<file path="config.mk">
export PLATFORM = ihp-sg13g2
export DESIGN_NAME = tqvp_pwm_capture
export DESIGN_NICKNAME = d
export VERILOG_FILES = /design/src/rtl/pwm_capture_pkg.sv /design/src/rtl/pwm_cap_edge.sv /design/src/rtl/tqvp_pwm_capture.sv
export SDC_FILE = /design/constraint.sdc
export NUM_CORES = 1
export LEC_CHECK = 0
export BUFFER_PORTS_ARGS = -buffer_cell sg13g2_buf_2
export CORE_MARGIN = 20
export CORE_UTILIZATION = 55
export CTS_BUF_LIST = sg13g2_buf_4
export DETAILED_ROUTE_END_ITERATION = 10
export PLACE_DENSITY = 0.78
export SLEW_MARGIN = 25
export SYNTH_ARGS = -nofsm -noshare
export SYNTH_HDL_FRONTEND = slang
export SYNTH_HIERARCHICAL = 1
export SYNTH_SLANG_ARGS = --single-unit
</file>
<file path="constraint.sdc">
create_clock -name clk -period 3.45 [get_ports clk]
set_clock_uncertainty 0.15 [all_clocks]
set_input_delay 0.69 -clock clk [delete_from_list [all_inputs] [get_ports clk]]
set_output_delay 0.69 -clock clk [all_outputs]
set_load 0.05 [all_outputs]
</file>
<file path="src/rtl/pwm_capture_pkg.sv">
// Shared constants for the PWM capture peripheral: FSM encodings,
// register offsets (address[4:2]) and CTRL/STATUS bit positions.
package pwm_capture_pkg;

    // FSM state encodings
    localparam logic [1:0] ST_IDLE    = 2'd0;
    localparam logic [1:0] ST_MEAS_HI = 2'd1;
    localparam logic [1:0] ST_MEAS_LO = 2'd2;
    localparam logic [1:0] ST_HOLD    = 2'd3;

    // Register offsets, decoded from address[4:2]
    localparam logic [2:0] REG_CTRL   = 3'd0;
    localparam logic [2:0] REG_PERIOD = 3'd1;
    localparam logic [2:0] REG_HIGH   = 3'd2;
    localparam logic [2:0] REG_STATUS = 3'd3;

    // CTRL bit positions
    localparam int unsigned CTRL_W       = 7;
    localparam int unsigned CTRL_EN      = 0;
    localparam int unsigned CTRL_POL     = 1;
    localparam int unsigned CTRL_INTE    = 2;
    localparam int unsigned CTRL_SINGLE  = 3;
    localparam int unsigned CTRL_SEL_LSB = 4;
    localparam int unsigned SEL_W        = 3;

    // STATUS bit positions
    localparam int unsigned STATUS_W    = 3;
    localparam int unsigned STAT_VALID  = 0;
    localparam int unsigned STAT_INT    = 1;
    localparam int unsigned STAT_OVF    = 2;

endpackage

</file>
<file path="src/rtl/pwm_cap_edge.sv">
// Input conditioning for the PWM capture: selects one ui_in pin, applies
// the polarity inversion, samples twice and produces rise/fall pulses.
// Ports:
//   clk, rst      clock, asynchronous active-high reset
//   ui_in         synchronised input pins
//   sel, pol      pin select and polarity invert
//   sig_q         conditioned, registered level
//   rise_c/fall_c single-cycle edge pulses (combinational from flops)
module pwm_cap_edge (
    input  logic       clk,
    input  logic       rst,
    input  logic [7:0] ui_in,
    input  logic [2:0] sel,
    input  logic       pol,
    output logic       sig_q,
    output logic       rise_c,
    output logic       fall_c
);

    logic sig_d;
    logic sig_qq;

    always_comb begin
        sig_d = ui_in[sel] ^ pol;
    end

    always_ff @(posedge clk or posedge rst) begin
        if (rst) begin
            sig_q  <= 1'b0;
            sig_qq <= 1'b0;
        end else begin
            sig_q  <= sig_d;
            sig_qq <= sig_q;
        end
    end

    assign rise_c = sig_q & ~sig_qq;
    assign fall_c = ~sig_q & sig_qq;

endmodule

</file>
<file path="src/rtl/tqvp_pwm_capture.sv">
// TinyQV peripheral measuring period and high time of a PWM input pin.
// Ports:
//   clk, rst                 clock, asynchronous active-high reset
//   ui_in                    synchronised input PMOD
//   uo_out                   [7]=VALID, [6]=conditioned input, rest 0
//   address/data_in          register offset and write data
//   data_write_n/data_read_n bus strobes (2'b11 = idle)
//   data_out/data_ready      read data and zero-wait acknowledge
//   user_interrupt           STATUS.INT & CTRL.INTE
module tqvp_pwm_capture
    import pwm_capture_pkg::*;
#(
    parameter int unsigned CW = 24
) (
    input  logic        clk,
    input  logic        rst,
    input  logic [7:0]  ui_in,
    output logic [7:0]  uo_out,
    input  logic [5:0]  address,
    input  logic [31:0] data_in,
    input  logic [1:0]  data_write_n,
    input  logic [1:0]  data_read_n,
    output logic [31:0] data_out,
    output logic        data_ready,
    output logic        user_interrupt
);

    logic [CTRL_W-1:0]   ctrl_q,   ctrl_d;
    logic [STATUS_W-1:0] status_q, status_d;
    logic [1:0]          state_q,  state_d;
    logic [CW-1:0]       cnt_q,    cnt_d;
    logic [CW-1:0]       hi_lat_q, hi_lat_d;
    logic [CW-1:0]       period_q, period_d;
    logic [CW-1:0]       high_q,   high_d;

    logic [2:0]  reg_sel;
    logic        wr_c;
    logic        ctrl_wr;
    logic        status_wr;
    logic        sig_q;
    logic        rise_c;
    logic        fall_c;
    logic [CW-1:0] cnt_inc;
    logic [31:0] rdata;
    logic        unused_bits;

    assign reg_sel     = address[4:2];
    assign wr_c        = (data_write_n != 2'b11);
    assign ctrl_wr     = wr_c && (reg_sel == REG_CTRL);
    assign status_wr   = wr_c && (reg_sel == REG_STATUS);
    assign unused_bits = ^{address[5], address[1:0], data_in[31:CTRL_W]};

    pwm_cap_edge u_edge (
        .clk    (clk),
        .rst    (rst),
        .ui_in  (ui_in),
        .sel    (ctrl_q[CTRL_SEL_LSB +: SEL_W]),
        .pol    (ctrl_q[CTRL_POL]),
        .sig_q  (sig_q),
        .rise_c (rise_c),
        .fall_c (fall_c)
    );

    // Saturating counter increment
    always_comb begin
        cnt_inc = (cnt_q == {CW{1'b1}}) ? cnt_q : cnt_q + CW'(1);
    end

    // Next-state, counter, result and status logic
    always_comb begin
        ctrl_d   = ctrl_wr ? data_in[CTRL_W-1:0] : ctrl_q;
        status_d = status_q;
        state_d  = state_q;
        cnt_d    = cnt_q;
        hi_lat_d = hi_lat_q;
        period_d = period_q;
        high_d   = high_q;

        // W1C applied first so that hardware sets below take priority
        if (status_wr) begin
            status_d = status_q & ~data_in[STATUS_W-1:0];
        end

        if (ctrl_wr) begin
            // A CTRL write restarts capture and discards any edge this cycle;
            // HOLD is only kept while the write leaves EN=1 and SINGLE=1.
            if (!(state_q == ST_HOLD && data_in[CTRL_EN] && data_in[CTRL_SINGLE])) begin
                state_d = ST_IDLE;
                cnt_d   = '0;
            end
        end else if (!ctrl_q[CTRL_EN]) begin
            state_d = ST_IDLE;
            cnt_d   = '0;
        end else if (cnt_q == {CW{1'b1}}) begin
            status_d[STAT_OVF] = 1'b1;
            state_d            = ST_IDLE;
            cnt_d              = '0;
        end else begin
            case (state_q)
                ST_IDLE: begin
                    if (rise_c) begin
                        state_d = ST_MEAS_HI;
                        cnt_d   = CW'(1);
                    end
                end
                ST_MEAS_HI: begin
                    if (rise_c) begin
                        cnt_d = CW'(1);
                    end else if (fall_c) begin
                        hi_lat_d = cnt_q;
                        cnt_d    = cnt_inc;
                        state_d  = ST_MEAS_LO;
                    end else begin
                        cnt_d = cnt_inc;
                    end
                end
                ST_MEAS_LO: begin
                    if (rise_c) begin
                        period_d             = cnt_q;
                        high_d               = hi_lat_q;
                        status_d[STAT_VALID] = 1'b1;
                        if (ctrl_q[CTRL_INTE]) begin
                            status_d[STAT_INT] = 1'b1;
                        end
                        cnt_d   = CW'(1);
                        state_d = ctrl_q[CTRL_SINGLE] ? ST_HOLD : ST_MEAS_HI;
                    end else begin
                        cnt_d = cnt_inc;
                    end
                end
                default: begin
                end
            endcase
        end
    end

    always_ff @(posedge clk or posedge rst) begin
        if (rst) begin
            ctrl_q   <= '0;
            status_q <= '0;
            state_q  <= ST_IDLE;
            cnt_q    <= '0;
            hi_lat_q <= '0;
            period_q <= '0;
            high_q   <= '0;
        end else begin
            ctrl_q   <= ctrl_d;
            status_q <= status_d;
            state_q  <= state_d;
            cnt_q    <= cnt_d;
            hi_lat_q <= hi_lat_d;
            period_q <= period_d;
            high_q   <= high_d;
        end
    end

    // Read mux
    always_comb begin
        rdata = '0;
        case (reg_sel)
            REG_CTRL:   rdata = 32'(ctrl_q);
            REG_PERIOD: rdata = 32'(period_q);
            REG_HIGH:   rdata = 32'(high_q);
            REG_STATUS: rdata = 32'(status_q);
            default:    rdata = '0;
        endcase
    end

    assign data_ready     = (data_read_n != 2'b11);
    assign data_out       = data_ready ? rdata : 32'd0;
    assign uo_out         = {status_q[STAT_VALID], sig_q, 6'b0};
    assign user_interrupt = status_q[STAT_INT] & ctrl_q[CTRL_INTE];

endmodule
</file>
==> impl_metrics.csv, run 1 <==
group,metric,value,unit
status,status,"complete, but fails checks",
status,violations,"fanout limit",
yosys,netlist_area,0.0107,mm²
timing,fin_hold_ws,0.0901,ns
place,port_buffers,51,
detailed_routing,route.detailed.drc,0,
timing,rsz0062_at_grt,"no",
timing,worst_pin_slew,0.534,ns
yosys,ys_warn_count,4,
clocking,cts.repair.resized,0,
floorplanning,ios,94,
yosys,synth_ff_type,"dfrbpq_1",
yosys,synth.most_common_cell,"dfrbpq_1",
critical_path,required,2.61,ns
min_path,hold_path.class,"reg2reg",
timing,min_period_over_period,82.1,%
global_routing,grt_usage,7.80,%
clocking,postCtsSetupRepairBufs,0,
clocking,clockBufferDepth,2,
yosys,seq_area_frac_synth,50.3,%
timing,max_slew_margin,78.7,%
detailed_routing,ant_nets,0,
detailed_routing,vias,4182,
detailed_routing,drt_iter0_markers,266,
global_routing,grt_max_degree,17,
floorplanning,core_area,0.0189,mm²
cells_and_area,syn_to_final_growth,1.20,%
global_routing,antenna_found_initial,0,
yosys,ys_ff_latch,110,
floorplanning,rows,36,
yosys,synth_cells,531,
floorplanning,die_w,180,µm
clocking,clk_pin_slew_worst_paths,0.05,ns
timing,setup_violations,0,
critical_path,cp_max_fo,8,
timing,max_freq,353,MHz
clocking,cts_tree,"done",
clocking,cts.sinks,110,
detailed_routing,post_drt_wl_per_cell,30.2,µm
cells_and_area,drive_above_1_share,12.3,%
yosys,synth_area_leaders,"dfrbpq_1, mux2_1, buf_8",
timing,timing.final.crit_period,2.83,ns
critical_path,start_kind,"input pin",
yosys,yosysTopAreaCell,"dfrbpq_1",
yosys,synth_top_cell_area_share,50.3,%
timing,drv_slew,0,
floorplanning,taps,0,
floorplanning,start_util,56.6,%
power,p_leak,561,nW
cells_and_area,fin_nets,652,
place,place_congestion,0.508,
timing,tns,0,ns
critical_path,cp-end-kind,"output pin",
global_routing,grt_pass1_wl,28.7,mm
detailed_routing,dr.pass1.iters,5,
floorplanning,fp.dieArea,0.0323,mm²
timing,finalHoldViolCount,0,
yosys,postSynthAreaPerCell,20.2,µm²
power,power_density,228,mW/mm²
global_routing,first_global_vias,4167,
yosys,synth.top_cells.by_count,"dfrbpq_1, mux2_1, o21ai_1, buf_1, nor2_1",
critical_path,path_class,"in2out",
power,ir_drop,3290,µV
timing,drv_fanout,1,
global_routing,grt_overflow,0,
clocking,cts_max_level,4,
detailed_routing,routed_wl,18.1,mm
flow_run,maxCapViolCount,0,
place,post-dp-hpwl,13.7,mm
clocking,worst_skew_pair.late_latency,0.30,ns
clocking,cts_buffers,17,
clocking,cts-hold-fix-buffers,0,
yosys,ys_types,34,
cells_and_area,antenna_cells,0,
critical_path,arrival,1.99,ns
clocking,cts_root_buf,"buf_4",
floorplanning,fp.dieH,180,µm
detailed_routing,avgViaCountPerCell,6.97,
## stage by stage
step / total power [W] / std cells / setup slack (ns) / utilization (%) / area, µm²
floorplan: 0.00201 / 544 / 0.547 / - / 10800
global placement: 0.00204 / 581 / 0.626 / 55.9 / 10600
detailed placement: 0.00204 / 581 / 0.620 / 55.9 / 10600
CTS: 0.00247 / 600 / 0.612 / 57.3 / 10900
global route: 0.00254 / 600 / 0.494 / 57.3 / 10900
finish: 0.00247 / 600 / 0.617 / 57.3 / 10900
## per-layer routing
layer   up-vias  GRT usage [%]  routed length [µm]
Metal3      132           11.3                7360
Metal4        6         0.0708                 645
Metal1     2074              -                   -
Metal5        -              0                  32
Metal2     1970           21.0               10100
## logic make-up after synthesis
kind of cell           after synthesis  share of synthesized area [%]
AND/OR/NAND/NOR                    138                           12.3
flip-flops                         110                           50.3
AO/OA/AOI/OAI                      100                           9.98
multiplexers                        93                           15.9
buffers and inverters               87                           11.2
XOR/XNOR                             2                          0.271
other                                1                         0.0677
## worst max-delay path, cell delays in order
cell and delay [ns]:
buf_2 0.07, nor2b_1 0.26, and2_1 0.36, buf_1 0.26, a22oi_1 0.13, nor2_1 0.07
buf_2 0.15
## state kept, by name (all words and copies together), names as in the netlist
register,flops
u_edge/sig_q,1
u_edge/sig_qq,1
status_q,3
ctrl_q,7
cnt_q,24
hi_lat_q,24
period_q,24
state_q,2
high_q,24
## cell usage in the layout (no fill, tap or decap), drive strengths merged, types with 3 or more instances in the layout
cell type	instances
and2	24
tielo	14
a21o	18
nand4	13
nand3	5
and4	10
a21oi	5
nand3b	3
mux2	92
nor2	25
or3	4
inv	14
a221oi	9
or2	11
nand2b	10
o21ai	44
nor3	10
nand2	15
a22oi	24
buf	129
nor2b	3
and3	3
dfrbpq	110
## layout make-up
type | instances | area [µm²]
Fill cell | 978 | 8090
Sequential cell | 110 | 5390
Multi-Input combinational cell | 333 | 4130
Timing Repair Buffer | 112 | 907
Clock buffer | 17 | 247
Tie cell | 14 | 102
Inverter | 12 | 65.3
Clock inverter | 2 | 10.9
## where the power goes
group	switching (W)	internal (W)	total, W
combinational	0.000142	0.0000866	0.000229
clock	0.000267	0.000182	0.000450
sequential	0.0000250	0.00177	0.00179
## final timing paths
| check | startpoint | to | slack (ns) | depth (start not counted) |
|---|---|---|---|---|
| max | address[2] | data_out[15] | 0.62 | 7 |
| min | u_edge/sig_q | u_edge/sig_qq | 0.09 | 0 |
| max reg2reg | cnt_q[2] | high_q[9] | 1.45 | 7 |
| min reg2reg | u_edge/sig_q | u_edge/sig_qq | 0.09 | 0 |
| max in group asynchronous | rst | period_q[11] | 1.73 | 6 |
| min in group asynchronous | rst | u_edge/sig_q | 0.47 | 2 |
(Power assumes the default switching activity.)
==> inputs of run 2 (changes only) <==
Clock period 3.45 ns to 2.7 ns, I/O delays scaled along.
==> run 2 against run 1 <==
Effect of this change: the flow still finishes with violations (fanout limit); worst setup slack got worse by 0.20 ns; total power grew 28%; register-to-register slack got worse by 0.57 ns; critical path depth up 1; via count shrank 1.8%; count of clock-buffer cells in the layout did not move; non-clock buffer count grew 7; hold slack got worse by 0.0013 ns; final area up 0.74%; utilization is 0.42 points higher; largest power group unchanged; highest routed layer unchanged.
==> impl_metrics.csv, run 2 (synthesis gave the netlist of run 1 again) <==
group,metric,value,unit
floorplanning,fp.dieH,180,µm
cells_and_area,layout_commonest_cell,"dfrbpq_1",
critical_path,path_cells,"buf_2, buf_1, nor3_2, buf_2, buf_1, a22oi_1, nor2_1, buf_2",
clocking,postCtsSetupRepairBufs,0,
clocking,cts_buffers,17,
flow_run,maxCapViolCount,0,
cells_and_area,fill_cells,988,
critical_path,start_kind,"input pin",
detailed_routing,post_drt_wl_per_cell,29.8,µm
timing,max_slew_margin,82.0,%
critical_path,crit_top_cell,"buf_2",
critical_path,slowest_delay,0.20,ns
critical_path,path_class,"in2out",
timing,finalHoldViolCount,0,
detailed_routing,avgViaCountPerCell,6.76,
cells_and_area,syn_to_final_growth,1.95,%
floorplanning,taps,0,
timing,fin_hold_ws,0.0889,ns
detailed_routing,dr_wl_metal3,7.70,mm
clocking,cts-hold-fix-buffers,0,
floorplanning,die_w,180,µm
global_routing,grt_max_degree,17,
timing,min_period_over_period,84.7,%
timing,layout_setup_ws,0.414,ns
critical_path,cp-end-kind,"output pin",
detailed_routing,wl_metal2,9.88,mm
global_routing,first_global_vias,4229,
critical_path,crit_slowest_cell,"buf_1",
floorplanning,start_util,56.6,%
place,dp_slack,0.428,ns
cells_and_area,antenna_cells,0,
detailed_routing,metal4WireLength,437,µm
timing,timing.final.crit_period,2.29,ns
power,combPwrFrac,9.4,%
critical_path,crit_buf_inv,5,
power,p_switching,0.000553,W
detailed_routing,routed_wl,18.1,mm
place,post-dp-hpwl,13.7,mm
clocking,cts.repair.resized,0,
place,place_congestion,0.517,
place,port_buffers,51,
global_routing,grt_usage,7.78,%
clocking,cts.sinks,110,
floorplanning,fp.dieArea,0.0323,mm²
clocking,cts_max_level,4,
power,intPower,0.00260,W
detailed_routing,ant_nets,0,
global_routing,grt_overflow,0,
clocking,cts_root_buf,"buf_4",
timing,rsz0062_at_grt,"no",
clocking,clk_pin_slew_worst_paths,0.05,ns
timing,drv_slew,0,
cells_and_area,drive_above_1_share,13.0,%
clocking,cts_tree,"done",
timing,setup_violations,0,
critical_path,cp_max_fo,7,
cells_and_area,regArea,0.00539,mm²
cells_and_area,multiInputGateArea,0.00413,mm²
floorplanning,core_area,0.0189,mm²
detailed_routing,top_layer_used,"Metal5",
clocking,clockBufferDepth,2,
critical_path,required,2.01,ns
timing,max_freq,437,MHz
cells_and_area,final_cell_mix,"dfrbpq_1, mux2_1, buf_1",
global_routing,antenna_found_initial,0,
cells_and_area,fin_nets,659,
power,power_density,289,mW/mm²
status,status,"complete, but fails checks",
min_path,hold_path.class,"reg2reg",
detailed_routing,route.detailed.drc,0,
power,switching_share,17.5,%
detailed_routing,dr.pass1.iters,4,
critical_path,critical_path.top_delay_family,"buffers and inverters",
status,violations,"fanout limit",
power,p_leak,555,nW
clocking,worst_skew_pair.late_latency,0.29,ns
global_routing,grt_pass1_wl,28.6,mm
power,clkPwrFrac,18.1,%
power,ir_drop,2580,µV
timing,worst_pin_slew,0.450,ns
critical_path,arrival,1.60,ns
detailed_routing,drt_iter0_markers,213,
detailed_routing,vias,4106,
timing,drv_fanout,1,
timing,tns,0,ns
power,p_seq_share,72.5,%
floorplanning,rows,36,
floorplanning,ios,94,
==> run 2: cell types whose count changed in the layout (fill, tap and decap cells not counted) <==
cell   before  now
inv_2       0    1
buf_4      17   18
buf_1      60   63
inv_1      14   13
buf_2      52   54
buf_8       0    1
==> run 2: final timing paths <==
| path | from | end | slack [ns] | depth (start not counted) |
|---|---|---|---|---|
| min in group asynchronous | rst | u_edge/sig_qq | 0.33 | 2 |
| max reg2reg | cnt_q[3] | hi_lat_q[7] | 0.88 | 6 |
| min reg2reg | u_edge/sig_q | u_edge/sig_qq | 0.09 | 0 |
| max in group asynchronous | rst | period_q[6] | 1.35 | 5 |
| max | address[2] | data_out[8] | 0.41 | 8 |
| min | u_edge/sig_q | u_edge/sig_qq | 0.09 | 0 |
==> run 2: cell type report <==
| cell class | instances | area share, % |
|---|---|---|
| flip-flops and latches | 110 | 49.3 |
| clock inverters | 2 | 0.0996 |
| tie cells | 14 | 0.930 |
| multi-input cells | 333 | 37.8 |
| clock buffers | 17 | 2.26 |
| repair buffers | 119 | 9.01 |
| inverters | 12 | 0.614 |
==> run 2: per-stage QoR <==
stage | area (µm²) | power, W | cells | util (%)
after floorplan | 10800 | 0.00256 | 544 | -
after global placement | 10700 | 0.00261 | 588 | 56.3
after detailed placement | 10700 | 0.00261 | 588 | 56.3
after CTS | 10900 | 0.00317 | 607 | 57.7
after global routing | 10900 | 0.00325 | 607 | 57.7
final | 10900 | 0.00316 | 607 | 57.7
==> run 2: layer usage <==
layer / up-vias / global-route usage (%)
Metal1: 2084 / -
Metal3: 100 / 12.0
Metal2: 1914 / 19.9
Metal5: - / 0
Metal4: 8 / 0.0567
==> run 2: power groups by stage <==
stage,sequential [W],clock [W],combinational (W)
floorplan,0.00231,0,0.000253
global placement,0.00232,0,0.000285
detailed placement,0.00232,0,0.000293
CTS,0.00229,0.000587,0.000294
global route,0.00229,0.000639,0.000322
finish,0.00229,0.000571,0.000297
